$ cat config.mk
export PLATFORM = ihp-sg13g2
export DESIGN_NAME = sram_port_arbiter_flat
export DESIGN_NICKNAME = d
export VERILOG_FILES = /design/src/rtl/sram_port_arbiter_pkg.sv /design/src/rtl/sram_port_arbiter_if.sv /design/src/rtl/sram_port_arbiter_rr_arb2.sv /design/src/rtl/sram_port_arbiter.sv /design/src/flat_wrapper.sv
export SDC_FILE = /design/constraint.sdc
export NUM_CORES = 1
export LEC_CHECK = 0
export BUFFER_PORTS_ARGS = -buffer_cell sg13g2_buf_4
export CAP_MARGIN = 20
export CORE_MARGIN = 20
export CORE_UTILIZATION = 48
export CTS_CLUSTER_DIAMETER = 100
export CTS_CLUSTER_SIZE = 7
export DETAILED_ROUTE_END_ITERATION = 12
export GPL_TIMING_DRIVEN = 0
export PLACE_DENSITY = 0.82
export SLEW_MARGIN = 20
export SYNTH_ARGS = -nofsm -noshare
export SYNTH_HDL_FRONTEND = slang
export SYNTH_SLANG_ARGS = --single-unit
$ cat constraint.sdc
create_clock -name clk -period 1.1 [get_ports clk]
set_clock_uncertainty 0.15 [all_clocks]
set_input_delay 0.165 -clock clk [delete_from_list [all_inputs] [get_ports clk]]
set_output_delay 0.165 -clock clk [all_outputs]
set_load 0.005 [all_outputs]
$ cat src/rtl/sram_port_arbiter_pkg.sv
// Shared types and constants for the two-port SRAM arbiter.
// State encoding and transfer-direction values.
package sram_ctrl_pkg;

  typedef logic [1:0] state_t;

  localparam state_t IDLE   = 2'd0;
  localparam state_t ISSUE  = 2'd1;
  localparam state_t RDWAIT = 2'd2;
  localparam state_t RESP   = 2'd3;

  localparam logic RD = 1'b0;
  localparam logic WR = 1'b1;

  function automatic logic [1:0] onehot2(logic idx);
    return idx ? 2'b10 : 2'b01;
  endfunction

endpackage

$ cat src/rtl/sram_port_arbiter_if.sv
// Client-side bundle of the SRAM port arbiter.
// The arbiter takes the slave view, the requesters the master view.
interface sram_port_arbiter_if #(
  parameter int ADDR_W = 4,
  parameter int DATA_W = 8
);

  logic [1:0]          req_valid;
  logic [1:0]          req_ready;
  logic [1:0]          req_rw;
  logic [2*ADDR_W-1:0] req_addr;
  logic [2*DATA_W-1:0] req_wdata;
  logic [1:0]          rsp_valid;
  logic [DATA_W-1:0]   rsp_rdata;
  logic                busy;

  modport slave (
    input  req_valid, req_rw, req_addr, req_wdata,
    output req_ready, rsp_valid, rsp_rdata, busy
  );

  modport master (
    output req_valid, req_rw, req_addr, req_wdata,
    input  req_ready, rsp_valid, rsp_rdata, busy
  );

endinterface

$ cat src/rtl/sram_port_arbiter_rr_arb2.sv
// Combinational two-way round-robin arbiter.
// With both requesting, the side that did not win last time is chosen.
module rr_arb2 (
  input  logic [1:0] req,
  input  logic [0:0] last,
  output logic [1:0] gnt
);

  always_comb begin
    gnt = 2'b00;
    unique case (1'b1)
      (req == 2'b11): gnt = last[0] ? 2'b01 : 2'b10;
      (req == 2'b01): gnt = 2'b01;
      (req == 2'b10): gnt = 2'b10;
      default:        gnt = 2'b00;
    endcase
  end

endmodule

$ cat src/rtl/sram_port_arbiter.sv
// Shares one registered-output single-port SRAM between two requesters,
// one transaction at a time, with round-robin fairness.
module sram_port_arbiter
  import sram_ctrl_pkg::*;
#(
  parameter int ADDR_W = 4,
  parameter int DATA_W = 8
) (
  input  logic              clk,
  input  logic              rst_n,
  sram_port_arbiter_if.slave cl,
  output logic              mem_rw,
  output logic [ADDR_W-1:0] mem_addr,
  output logic [DATA_W-1:0] mem_wdata,
  input  logic [DATA_W-1:0] mem_rdata
);

  state_t r_state;
  state_t w_next;

  logic              r_owner;
  logic              r_last;
  logic              r_mem_rw;
  logic [ADDR_W-1:0] r_mem_addr;
  logic [DATA_W-1:0] r_mem_wdata;
  logic [1:0]        r_rsp_valid;
  logic [DATA_W-1:0] r_rsp_rdata;

  logic              w_owner;
  logic              w_last;
  logic              w_mem_rw;
  logic [ADDR_W-1:0] w_mem_addr;
  logic [DATA_W-1:0] w_mem_wdata;
  logic [1:0]        w_rsp_valid;
  logic [DATA_W-1:0] w_rsp_rdata;

  logic [1:0] w_gnt;
  logic       w_sel;
  logic       w_acc;

  rr_arb2 u_arb (
    .req  (cl.req_valid),
    .last (r_last),
    .gnt  (w_gnt)
  );

  assign w_sel        = w_gnt[1];
  assign cl.req_ready = (r_state == IDLE) ? w_gnt : 2'b00;
  assign w_acc        = |(cl.req_valid & cl.req_ready);
  assign cl.busy      = (r_state != IDLE);

  assign cl.rsp_valid = r_rsp_valid;
  assign cl.rsp_rdata = r_rsp_rdata;
  assign mem_rw       = r_mem_rw;
  assign mem_addr     = r_mem_addr;
  assign mem_wdata    = r_mem_wdata;

  always_ff @(posedge clk or negedge rst_n) begin
    if (!rst_n) r_state <= IDLE;
    else        r_state <= w_next;
  end

  always_comb begin
    w_next = r_state;
    unique case (r_state)
      IDLE:    if (w_acc) w_next = ISSUE;
      ISSUE:   w_next = (r_mem_rw == WR) ? RESP : RDWAIT;
      RDWAIT:  w_next = RESP;
      RESP:    w_next = IDLE;
      default: w_next = IDLE;
    endcase
  end

  // mem_rw defaults low so it is only high during ISSUE of a write
  always_comb begin
    w_owner     = r_owner;
    w_last      = r_last;
    w_mem_rw    = RD;
    w_mem_addr  = r_mem_addr;
    w_mem_wdata = r_mem_wdata;
    w_rsp_valid = 2'b00;
    w_rsp_rdata = r_rsp_rdata;
    unique case (r_state)
      IDLE: begin
        if (w_acc) begin
          w_owner     = w_sel;
          w_last      = w_sel;
          w_mem_rw    = cl.req_rw[w_sel];
          w_mem_addr  = w_sel ? cl.req_addr[2*ADDR_W-1:ADDR_W]
                              : cl.req_addr[ADDR_W-1:0];
          w_mem_wdata = w_sel ? cl.req_wdata[2*DATA_W-1:DATA_W]
                              : cl.req_wdata[DATA_W-1:0];
        end
      end
      ISSUE: begin
        if (r_mem_rw == WR) w_rsp_valid = onehot2(r_owner);
      end
      RDWAIT: begin
        w_rsp_rdata = mem_rdata;
        w_rsp_valid = onehot2(r_owner);
      end
      RESP: begin
      end
      default: begin
      end
    endcase
  end

  always_ff @(posedge clk or negedge rst_n) begin
    if (!rst_n) begin
      r_owner     <= 1'b0;
      r_last      <= 1'b1;
      r_mem_rw    <= 1'b0;
      r_mem_addr  <= '0;
      r_mem_wdata <= '0;
      r_rsp_valid <= 2'b00;
      r_rsp_rdata <= '0;
    end else begin
      r_owner     <= w_owner;
      r_last      <= w_last;
      r_mem_rw    <= w_mem_rw;
      r_mem_addr  <= w_mem_addr;
      r_mem_wdata <= w_mem_wdata;
      r_rsp_valid <= w_rsp_valid;
      r_rsp_rdata <= w_rsp_rdata;
    end
  end

endmodule

$ cat src/flat_wrapper.sv
// flat-port wrapper written by rule: the top's interface ports become plain ports
module sram_port_arbiter_flat import sram_ctrl_pkg::*;
#(
  parameter int ADDR_W = 4,
  parameter int DATA_W = 8
)
  (clk, rst_n, mem_rw, mem_addr, mem_wdata, mem_rdata, cl_req_valid, cl_req_rw, cl_req_addr, cl_req_wdata, cl_req_ready, cl_rsp_valid, cl_rsp_rdata, cl_busy);
  sram_port_arbiter_if #(.ADDR_W(ADDR_W), .DATA_W(DATA_W)) cl_i ();
  input  logic clk;
  input  logic rst_n;
  output logic mem_rw;
  output logic [ADDR_W-1:0] mem_addr;
  output logic [DATA_W-1:0] mem_wdata;
  input  logic [DATA_W-1:0] mem_rdata;
  input wire logic [$bits(cl_i.req_valid)-1:0] cl_req_valid;
  input wire logic [$bits(cl_i.req_rw)-1:0] cl_req_rw;
  input wire logic [$bits(cl_i.req_addr)-1:0] cl_req_addr;
  input wire logic [$bits(cl_i.req_wdata)-1:0] cl_req_wdata;
  output wire logic [$bits(cl_i.req_ready)-1:0] cl_req_ready;
  output wire logic [$bits(cl_i.rsp_valid)-1:0] cl_rsp_valid;
  output wire logic [$bits(cl_i.rsp_rdata)-1:0] cl_rsp_rdata;
  output wire logic [$bits(cl_i.busy)-1:0] cl_busy;
  assign cl_i.req_valid = cl_req_valid;
  assign cl_i.req_rw = cl_req_rw;
  assign cl_i.req_addr = cl_req_addr;
  assign cl_i.req_wdata = cl_req_wdata;
  assign cl_req_ready = cl_i.req_ready;
  assign cl_rsp_valid = cl_i.rsp_valid;
  assign cl_rsp_rdata = cl_i.rsp_rdata;
  assign cl_busy = cl_i.busy;
  sram_port_arbiter #(.ADDR_W(ADDR_W), .DATA_W(DATA_W)) u_core (.clk(clk), .rst_n(rst_n), .cl(cl_i), .mem_rw(mem_rw), .mem_addr(mem_addr), .mem_wdata(mem_wdata), .mem_rdata(mem_rdata));
endmodule
### Word level (Yosys, flattened, before mapping)

Cells that the tools add are included.

* magnitude comparators: 1
* equal/unequal tests: 7
* muxes and demuxes: 15
* bitwise gates (word level): 1
* reductions and logical operators: 4

Operator list (number)
* $mux W2: 5
* $eq A2 B2 Y1 const B: 4
* $mux W8: 1
* $pmux W2 S4: 1
* $pmux W2 S3: 1
* $mux W1: 5
* $eq A2 B1 Y1 const B: 2
* $mux W4: 1
* $pmux W2 S2: 1
* $and A2 B2 Y2: 1
* $logic_not A2 Y1: 1
* $lt A1 B2 Y1 const B: 1
* $ne A2 B1 Y1 const B: 1
* $reduce_and A2 Y1: 1
* $reduce_bool A2 Y1: 1
* $reduce_or A2 Y1: 1

* register bits: 27
* bits of input ports: 38
* output and inout bits: 26
* word-level logic and storage cells: 36

### Logic depth before layout (Yosys ltp)

Gate-level depths: netlist (run 1).

* depth after elaboration: 7
* gate-level depth with buffers: 5

### Hierarchy

A second synthesis (run 1) with hierarchy kept.

* cells, all modules: 88
* area, all modules: 2257.0 um^2

By module, submodules not included
* sram_port_arbiter: times used 1, cells each 84, area an instance 2224.4 um^2, sequential area each 1322.7 um^2
* rr_arb2: times used 1, cells each 4, area an instance 32.7 um^2, sequential area each 0.0 um^2

### Least setup slack after synthesis (run 1)

No wires, ideal clock.

* kind: reg2reg
* start point: register u_core.r_state[0]
* end point: register u_core.r_mem_wdata[1], in the netlist u_core.mem_wdata[1]
* library setup time: 0.125 ns
* arrival time: 0.639 ns
* setup slack: 0.186 ns
* cell stages (with the launch flop): 6
* period minus slack after synthesis: 0.914 ns
* cells stage by stage: dfrbpq_1 nor2_2 inv_4 buf_4 a221oi_1 a21oi_1

* longest elaborated chain between the ends: 5

Ends and longest elaborated chain
* start, declared: line sram_port_arbiter.sv:18 `state_t r_state;`
* start signal, assigned: line sram_port_arbiter.sv:60 `else r_state <= w_next;`
* $logic_not A2 Y1 *: line sram_port_arbiter.sv:48, sram_port_arbiter.sv:83
* $mux W2: line sram_port_arbiter.sv:48 `assign cl.req_ready = (r_state == IDLE) ? w_gnt : 2'b00;`
* $and A2 B2 Y2: line sram_port_arbiter.sv:49 `assign w_acc = |(cl.req_valid & cl.req_ready);`
* $reduce_or A2 Y1: line sram_port_arbiter.sv:49
* $reduce_and A2 Y1 (no source line) *
* end signal, assigned: line sram_port_arbiter.sv:123 `r_mem_wdata <= w_mem_wdata;`
* end, declared: line sram_port_arbiter.sv:25 `logic [DATA_W-1:0] r_mem_wdata;`

Every way passes the cells marked *; elsewhere a longest branch is shown, timed or not.
A chain may end at the register's enable or synchronous reset.

### Worst setup path in the final report (run 1)

* start point: register u_core.r_state[0]
* end point: output port cl_req_ready[1]

* longest elaborated chain between the ends: 2

Ends and longest elaborated chain
* $logic_not A2 Y1: line sram_port_arbiter.sv:48
* $mux W2: line sram_port_arbiter.sv:48
* end, declared: line flat_wrapper.sv:19 `output wire logic [$bits(cl_i.req_ready)-1:0] cl_req_ready;`

No other way between the ends.

==> flow_metrics.py, run 1 <==
metrics = {
    "outcome": {
        "outcome": "finished, violations left",
        "violations": "negative setup slack",
    },
    "floorplan": {
        "die_y_um": 112,
        "start_util_pct": 51.0,
        "rows": 18,
        "dieArea_mm2": 0.0125,
        "tap_cells": 0,
        "pin_count": 64,
        "core_area_mm2": 0.00483,
        "die_w_um": 112,
    },
    "synthesis": {
        "yosys.cell_types.count": 23,
        "postSynthNetCount": 169,
        "ys_seq_area_share_pct": 53.7,
        "synthCells": 131,
        "synth.cell_area_mm2": 0.00246,
        "synth_area_leaders": "dfrbpq_1 54%, a21oi_1 10%, a221oi_1 7.1%, mux2_1 5.9%, o21ai_1 5.5%",
        "synth_top_cell_by_area": "dfrbpq_1",
        "yosysWarnings": 1,
        "postSynthAreaPerCell_um2": 18.8,
        "synth_top_area_share_pct": 53.7,
        "ys_ff_latch": 27,
    },
    "timing": {
        "slew_viol_final": 0,
        "tns_ps": -14.9,
        "tightest_slew_ps": 250,
        "finalSetupViolations": 1,
        "fin_ws_ps": -14.9,
        "drv_fanout": 0,
        "period_share_pct": 101,
        "hold_viol": 0,
        "max_freq_ghz": 0.897,
        "rsz0062_at_grt": "true",
        "maxSlewHeadroom_pct": 90.0,
        "fin_crit_ps": 1110,
    },
    "detailed_routing": {
        "post_drt_wl_per_cell_um": 28.1,
        "drc": 0,
        "final_antenna_net_count": 0,
        "vias_per_cell": 5.77,
        "top_layer": "Metal4",
        "metal2Wirelength_um": 3450,
        "wl_metal3_um": 3190,
        "vias": 1396,
        "drt-pass1-iter-count": 4,
        "wl_metal4_um": 168,
        "wl_um": 6800,
        "drt-initial-drc-count": 138,
    },
    "finish": {
        "fillers": 172,
        "diodes": 0,
        "syn2layout_area_growth_pct": 59.2,
        "nets": 281,
        "multiInputGateArea_um2": 980,
        "layout.cells.non_filler": 242,
        "seq_area_mm2": 0.00133,
        "drive_above_1_share_pct": 39.3,
    },
    "worst_hold_path": {
        "hp-start": "mem_rdata[2]",
        "hold_path.class": "in2reg",
    },
    "critical_path": {
        "critical_path_class": "reg2out",
        "required_ps": 780,
        "regToRegStartpoint": "u_core.r_last",
        "cp-end-kind": "output port",
        "cp.arrival_ps": 800,
        "crit_fanout": 4,
        "start_kind": "flip-flop",
        "startpoint": "u_core.r_state[0]",
    },
    "global_route": {
        "grt_max_degree": 9,
        "gr-total-overflow": 0,
        "grt_pass1_vias": 1448,
        "grt.total_usage_pct": 7.71,
        "grt_pass1_wl_um": 10300,
        "grt_antenna_before_repair": 0,
    },
    "power_and_ir_drop": {
        "p_comb_share_pct": 40.5,
        "p_leak_nw": 99.1,
        "seqPwrFrac_pct": 50.6,
        "ir_worst_vdd_mv": 9.95,
        "switching_power_mw": 1.08,
        "clockPowerShare_pct": 8.9,
        "netSwitchingFraction_pct": 25.3,
        "p_int_mw": 3.18,
        "power-per-cell-area_mw_per_mm2": 1090,
    },
    "clock_network": {
        "htreeDepth": 2,
        "cts.clk_slew.worst_paths_ps": 50,
        "clock_path_buffers": 2,
        "clk_latency_ps": 200,
        "cts.sinks": 27,
        "cts_tree": "done",
        "root_buffer": "buf_4",
        "cts-buffers-inserted": 5,
    },
    "place": {
        "placedCellCount": 208,
        "place_ws_ps": -167,
        "place_congestion": 0.566,
        "hpwl_um": 5140,
        "port_buffers": 63,
    },
    "flow_run": {
        "cap_violations": 0,
    },
}
[sequential cells by signal (all words and copies together), names as in the netlist]
signal / count
u_core.mem_addr: 4
u_core.mem_wdata: 8
u_core.cl.rsp_rdata: 8
u_core.cl.rsp_valid: 2
u_core.r_state: 2
u_core.mem_rw: 1
u_core.r_owner: 1
u_core.r_last: 1
[cells in the mapped netlist]
library cell  instances
a21oi_1              28
dfrbpq_1             27
o21ai_1              15
a221oi_1             12
and2_1               12
mux2_1                8
buf_1                 3
buf_2                 3
buf_8                 3
buf_4                 2
inv_1                 2
nand2_1               2
nand2b_1              2
nand3_1               2
nor2b_1               2
a21o_1                1
inv_2                 1
inv_4                 1
nand3b_1              1
nor2_2                1
nor3_2                1
or2_1                 1
xor2_1                1
[cells by family after synthesis]
group | after synthesis | synth area share, %
XOR/XNOR | 1 | 0.589
flip-flops | 27 | 53.7
buffers and inverters | 15 | 7.22
AND/OR/NAND/NOR | 24 | 9.20
multiplexers | 8 | 5.89
AO/OA/AOI/OAI | 56 | 23.4
[metal layers]
metal	GRT usage, %	vias to the layer above
Metal5	0	-
Metal4	0	0
Metal3	12.6	30
Metal2	19.1	638
Metal1	-	728
[layout by cell type, fill, tap and decap left out]
| master | synthesis | final |
|---|---|---|
| o21ai_1 | 15 | 15 |
| buf_4 | 2 | 72 |
| nor3_2 | 1 | 1 |
| dlygate4sd3_1 | 0 | 11 |
| dfrbpq_2 | 0 | 3 |
| xor2_1 | 1 | 1 |
| nand3_1 | 2 | 2 |
| dfrbpq_1 | 27 | 24 |
| inv_4 | 1 | 1 |
| inv_2 | 1 | 1 |
| nand2_1 | 2 | 1 |
| a21oi_2 | 0 | 1 |
| a221oi_1 | 12 | 12 |
| buf_8 | 3 | 4 |
| a21oi_1 | 28 | 27 |
| nand2b_1 | 2 | 2 |
| nand3b_1 | 1 | 1 |
| buf_2 | 3 | 8 |
| mux2_1 | 8 | 8 |
| a21o_1 | 1 | 1 |
| buf_1 | 3 | 26 |
| nand2_2 | 0 | 1 |
| inv_1 | 2 | 3 |
| and2_1 | 12 | 12 |
| nor2_2 | 1 | 1 |
| nor2b_2 | 0 | 2 |
| or2_1 | 1 | 1 |
[power groups by stage]
stage | clock [mW] | combinational, mW | sequential, mW
final | 0.381 | 1.73 | 2.16
after CTS | 0.384 | 1.61 | 2.15
after global placement | 0 | 1.39 | 2.16
after floorplan | 0 | 0.652 | 2.14
after global routing | 0.421 | 1.88 | 2.19
after detailed placement | 0 | 1.47 | 2.18
[worst paths after layout]
check                      slack (ps)                      to  depth (start not counted)
max                               -10         cl_req_ready[1]                          4
min                                10  u_core.cl.rsp_rdata[2]                          2
max reg2reg                        40     u_core.mem_wdata[7]                          5
min reg2reg                       140     u_core.mem_wdata[0]                          2
max in group asynchronous         240  u_core.cl.rsp_rdata[2]                          3
min in group asynchronous         160     u_core.mem_wdata[3]                          2
[critical path, cell delays in order, from the launching register on]
cell	delay [ps]
dfrbpq_2	210
nor2_2	130
inv_4	50
nor3_2	90
buf_4	120
[layout make-up]
type	instances	area share, %
Timing Repair Buffer	106	34.9
Sequential cell	27	33.9
Multi-Input combinational cell	89	25.0
Buffer	10	3.56
Clock buffer	5	1.85
Inverter	4	0.740
Clock inverter	1	0.139
[stage by stage]
| step | hold WS (ps) | utilization [%] | power (mW) | area [um2] |
|---|---|---|---|---|
| 6_report | 12.9 | 81.2 | 4.27 | 3920 |
| 3_5_place_dp | 111 | 72.0 | 3.65 | 3480 |
| 4_1_cts | 6.82 | 79.1 | 4.15 | 3820 |
| 2_1_floorplan | 87.8 | - | 2.79 | 2460 |
| 3_3_place_gp | 102 | 69.9 | 3.54 | 3380 |
| 5_1_grt | 2.75 | 81.2 | 4.48 | 3920 |
[timing repair]
item,CTS,global route
endpoints found under the hold margin,11,0
endpoints found under the setup margin,20,11
gates resized for setup,9,9
setup buffers,9,10
hold buffers,11,0
pin swaps,3,5
No activity file was read; power rests on OpenSTA's default activity.
==> inputs of run 2 (changes only) <==
--- a/config.mk
+++ b/config.mk
@@ -14,6 +14,7 @@
 export DETAILED_ROUTE_END_ITERATION = 12
 export GPL_TIMING_DRIVEN = 0
 export PLACE_DENSITY = 0.82
+export SKIP_LAST_GASP = 1
 export SLEW_MARGIN = 20
 export SYNTH_ARGS = -nofsm -noshare
 export SYNTH_HDL_FRONTEND = slang
==> flow_metrics.py, run 2 (synthesis gave the netlist of run 1 again) <==
metrics = {
    "detailed_routing": {
        "final_antenna_net_count": 0,
        "drt-pass1-iter-count": 4,
        "vias": 1407,
        "wl_um": 6820,
        "vias_per_cell": 5.81,
        "drc": 0,
        "drt-initial-drc-count": 161,
        "post_drt_wl_per_cell_um": 28.2,
    },
    "flow_run": {
        "cap_violations": 0,
    },
    "global_route": {
        "grt_pass1_wl_um": 10300,
        "gr-total-overflow": 0,
        "grt.total_usage_pct": 7.71,
        "grt_max_degree": 9,
        "grt_pass1_vias": 1448,
        "grt_antenna_before_repair": 0,
    },
    "timing": {
        "tightest_slew_ps": 251,
        "rsz0062_at_grt": "true",
        "slew_viol_final": 0,
        "finalSetupViolations": 2,
        "max_freq_ghz": 0.898,
        "maxSlewHeadroom_pct": 90.0,
        "hold_viol": 0,
        "period_share_pct": 101,
        "drv_fanout": 0,
        "tns_ps": -18.4,
        "fin_ws_ps": -13.6,
        "fin_crit_ps": 1110,
    },
    "critical_path": {
        "r2r_cells": 5,
        "worst_path_max_delay_cell": "dfrbpq_2",
        "startpoint": "u_core.r_state[0]",
        "reg2reg_to": "u_core.mem_wdata[7]",
        "path_cells": "nor2_2 -> inv_4 -> nor3_2 -> buf_4",
        "cp.arrival_ps": 800,
        "required_ps": 780,
        "cp-end-kind": "output port",
        "critical_path_class": "reg2out",
        "r2r_slack_ps": 40,
        "cp-endpoint": "cl_req_ready[1]",
        "regToRegStartpoint": "u_core.r_last",
        "crit_fanout": 4,
        "start_kind": "flip-flop",
        "slowest_delay_ps": 210,
    },
    "floorplan": {
        "dieArea_mm2": 0.0125,
        "tap_cells": 0,
        "core_area_mm2": 0.00483,
        "rows": 18,
        "pin_count": 64,
        "start_util_pct": 51.0,
        "die_y_um": 112,
        "die_w_um": 112,
    },
    "power_and_ir_drop": {
        "ir_worst_vdd_mv": 9.99,
        "p_leak_nw": 99.3,
        "power-per-cell-area_mw_per_mm2": 1090,
        "finalPower_mw": 4.26,
    },
    "finish": {
        "final_common_cell": "buf_4",
        "diodes": 0,
        "syn2layout_area_growth_pct": 59.1,
        "nets": 281,
        "drive_above_1_share_pct": 38.4,
        "layout_common_cells": "72 x buf_4, 28 x buf_1, 27 x a21oi_1, 24 x dfrbpq_1, 15 x o21ai_1",
        "final_util_pct": 81.1,
    },
    "outcome": {
        "outcome": "finished, violations left",
        "violations": "negative setup slack",
    },
    "clock_network": {
        "cts.sinks": 27,
        "cts.clk_slew.worst_paths_ps": 50,
        "clk_latency_ps": 200,
        "htreeDepth": 2,
        "cts_tree": "done",
        "clock_path_buffers": 2,
        "cts-buffers-inserted": 5,
        "root_buffer": "buf_4",
    },
    "worst_hold_path": {
        "hold_path.class": "in2reg",
    },
    "place": {
        "port_buffers": 63,
        "place_ws_ps": -167,
        "place_congestion": 0.566,
        "hpwl_um": 5140,
    },
}
==> run 2: how the worst min path moves through the flow <==
| stage | from | endpoint | slack [ps] | depth (start not counted) |
|---|---|---|---|---|
| after global placement | u_core.r_owner | u_core.cl.rsp_valid[0] | 100 | 1 |
| after detailed placement | u_core.r_owner | u_core.cl.rsp_valid[0] | 110 | 1 |
| after floorplan | u_core.r_owner | u_core.cl.rsp_valid[0] | 90 | 1 |
| final | mem_rdata[2] | u_core.cl.rsp_rdata[2] | 10 | 2 |
| after CTS | cl_req_wdata[7] | u_core.mem_wdata[7] | 7 | 3 |
| after global routing | mem_rdata[3] | u_core.cl.rsp_rdata[3] | 3 | 2 |
==> run 2: where the power goes <==
part           internal (mW)  switching (mW)
logic                   1.03           0.696
registers               1.98           0.173
clock network          0.171           0.210
==> run 2: per-layer routing <==
| metal | wire [um] | track usage [%] | up-vias | part of all wire, % |
|---|---|---|---|---|
| Metal3 | 3190 | 12.6 | 33 | 47 |
| Metal1 | - | - | 727 | - |
| Metal2 | 3440 | 19.1 | 647 | 50 |
| Metal5 | 0 | 0 | - | 0 |
| Metal4 | 189 | 0 | 0 | 2.8 |
==> run 2: worst max-delay path: cells and delay by family (launching register included) <==
kind | cells | cell delay [ps]
buffers and inverters | 2 | 170
flip-flops | 1 | 210
AND/OR/NAND/NOR | 2 | 220
==> run 2: cell type report <==
| cell class | count | area, um2 |
|---|---|---|
| Timing Repair Buffer | 106 | 1360 |
| Sequential cell | 27 | 1330 |
| Multi-Input combinational cell | 89 | 980 |
| Fill cell | 172 | 914 |
| Buffer | 10 | 140 |
| Clock buffer | 5 | 72.6 |
| Inverter | 4 | 29.0 |
| Clock inverter | 1 | 5.44 |
==> run 2: what timing repair did <==
action,4_1_cts,5_1_grt
resized for setup,9,7
hold endpoints to repair,11,0
hold buffers,11,0
pin swaps,3,5
setup buffers,9,10
gates cloned,0,0
endpoints found under the setup margin,20,11
==> run 2: through the flow <==
step	std cells	cell area, um2	hold slack [ps]
global route	242	3920	2.75
finish	242	3920	12.6
global placement	194	3380	102
detailed placement	208	3480	111
CTS	234	3820	6.82
floorplan	131	2460	87.8
==> inputs of run 3 (changes only) <==
--- a/config.mk
+++ b/config.mk
@@ -14,6 +14,7 @@
 export DETAILED_ROUTE_END_ITERATION = 12
 export GPL_TIMING_DRIVEN = 0
 export PLACE_DENSITY = 0.82
+export REMOVE_ABC_BUFFERS = 1
 export SKIP_LAST_GASP = 1
 export SLEW_MARGIN = 20
 export SYNTH_ARGS = -nofsm -noshare
==> flow_metrics.py, run 3 (synthesis gave the netlist of run 1 again) <==
metrics = {
    "outcome": {
        "outcome": "finished, violations left",
        "violations": "negative setup slack",
    },
    "timing": {
        "period_share_pct": 104,
        "maxSlewHeadroom_pct": 89.8,
        "fin_crit_ps": 1150,
        "rsz0062_at_grt": "true",
        "tightest_slew_ps": 256,
        "max_freq_ghz": 0.871,
        "holdWs_ps": 12.4,
        "hold_viol": 0,
        "fin_ws_ps": -47.5,
        "slew_viol_final": 0,
        "finalSetupViolations": 8,
        "drv_fanout": 0,
    },
    "detailed_routing": {
        "drt-initial-drc-count": 153,
        "metal2Wirelength_um": 3690,
        "post_drt_wl_per_cell_um": 31.4,
        "final_antenna_net_count": 0,
        "wl_metal4_um": 500,
        "drt-pass1-iter-count": 4,
        "wl_metal3_um": 3460,
        "vias_per_cell": 6.42,
        "vias": 1561,
        "drc": 0,
        "wl_um": 7640,
    },
    "finish": {
        "drive_above_1_share_pct": 37.4,
        "final_area_mm2": 0.00404,
        "layout_common_cells": "70 x buf_4, 28 x a21oi_1, 27 x buf_1, 24 x dfrbpq_1, 15 x o21ai_1",
        "fillers": 160,
        "final_util_pct": 83.5,
        "nets": 282,
        "diodes": 0,
        "final_common_cell": "buf_4",
        "syn2layout_area_growth_pct": 63.8,
    },
    "critical_path": {
        "cp-end-kind": "output port",
        "required_ps": 780,
        "worst_path_max_delay_cell": "dfrbpq_2",
        "start_kind": "flip-flop",
        "slowest_delay_ps": 200,
        "r2r_cells": 8,
        "path_cells": "nor2_2 -> buf_8 -> inv_8 -> buf_16 -> buf_16 -> buf_4",
        "crit_fanout": 6,
        "cp.arrival_ps": 830,
        "critical_path_class": "reg2out",
        "cpMostUsedCell": "buf_16",
    },
    "global_route": {
        "grt.total_usage_pct": 8.08,
        "grt_max_degree": 9,
        "grt_antenna_before_repair": 0,
        "gr-total-overflow": 0,
        "grt_pass1_vias": 1545,
        "grt_pass1_wl_um": 10800,
    },
    "floorplan": {
        "die_y_um": 112,
        "start_util_pct": 51.0,
        "tap_cells": 0,
        "dieArea_mm2": 0.0125,
        "pin_count": 64,
        "core_area_mm2": 0.00483,
        "die_w_um": 112,
        "rows": 18,
    },
    "power_and_ir_drop": {
        "ir_worst_vdd_mv": 5.61,
        "p_leak_nw": 97.4,
        "seqPwrFrac_pct": 47.1,
        "clockPowerShare_pct": 8.2,
        "p_comb_share_pct": 44.7,
        "netSwitchingFraction_pct": 25.8,
        "power-per-cell-area_mw_per_mm2": 1140,
        "switching_power_mw": 1.18,
        "p_int_mw": 3.40,
    },
    "clock_network": {
        "root_buffer": "buf_4",
        "cts_tree": "done",
        "clock_path_buffers": 2,
        "cts.sinks": 27,
        "clk_latency_ps": 190,
        "cts-buffers-inserted": 5,
        "cts.clk_slew.worst_paths_ps": 50,
        "htreeDepth": 2,
    },
    "place": {
        "port_buffers": 63,
        "place_congestion": 0.578,
        "place_area_mm2": 0.00340,
        "hpwl_um": 5100,
        "place_ws_ps": -256,
    },
    "worst_hold_path": {
        "hold_path.class": "in2reg",
        "min_delay_path_depth": 3,
    },
    "flow_run": {
        "cap_violations": 0,
    },
}
[run 3: worst paths after layout]
kind,endpoint,start,slack [ps]
setup reg to reg,u_core.mem_wdata[5],u_core.r_state[1],-50
setup / recovery,cl_busy,u_core.r_state[1],-50
hold / removal,u_core.mem_rw,cl_req_rw[0],10
max in group asynchronous,u_core.cl.rsp_rdata[6],rst_n,210
min in group asynchronous,u_core.mem_wdata[6],rst_n,150
hold reg to reg,u_core.cl.rsp_valid[0],u_core.r_owner,140
[run 3: final cells by class]
| cell class | instances | area [um2] | area share (%) |
|---|---|---|---|
| multi-input combinational | 89 | 973 | 24.1 |
| clock buffer | 5 | 72.6 | 1.80 |
| inverter | 4 | 36.3 | 0.899 |
| sequential | 27 | 1330 | 32.9 |
| timing repair buffer | 117 | 1620 | 40.2 |
| clock inverter | 1 | 5.44 | 0.135 |
[run 3: repair_timing]
| item | 4_1_cts | 5_1_grt |
|---|---|---|
| setup buffers | 19 | 9 |
| gates resized for setup | 13 | 23 |
| hold buffers | 13 | 0 |
| hold endpoints to repair | 13 | 0 |
| pin swaps | 2 | 10 |
| endpoints found under the setup margin | 17 | 24 |
[run 3: metrics by stage]
step           cells  power, mW  setup TNS [ps]
6_report         243       4.58            -219
4_1_cts          240       4.18            -497
3_3_place_gp     183       3.45           -1770
5_1_grt          243       4.79            -657
3_5_place_dp     207       3.58           -2920
2_1_floorplan    120       2.71               0
[run 3: worst max-delay path: cells and delay by family (launching register included)]
family,cells,cell delay (ps)
and+or+nand+nor,1,90
buffers and inverters,5,350
DFF,1,200
[run 3: power by group through the flow]
stage | logic, mW | registers, mW | clock network (mW)
6_report | 2.05 | 2.16 | 0.374
2_1_floorplan | 0.565 | 2.14 | 0
5_1_grt | 2.19 | 2.19 | 0.406
3_5_place_dp | 1.41 | 2.18 | 0
4_1_cts | 1.65 | 2.15 | 0.376
3_3_place_gp | 1.29 | 2.16 | 0
[run 3: per-layer routing]
metal,vias to the layer above,share of wire [%],global-route usage (%)
Metal5,-,0,0
Metal4,0,6.5,0.430
Metal3,82,45,12.6
Metal2,746,48,20.3
Metal1,733,-,-
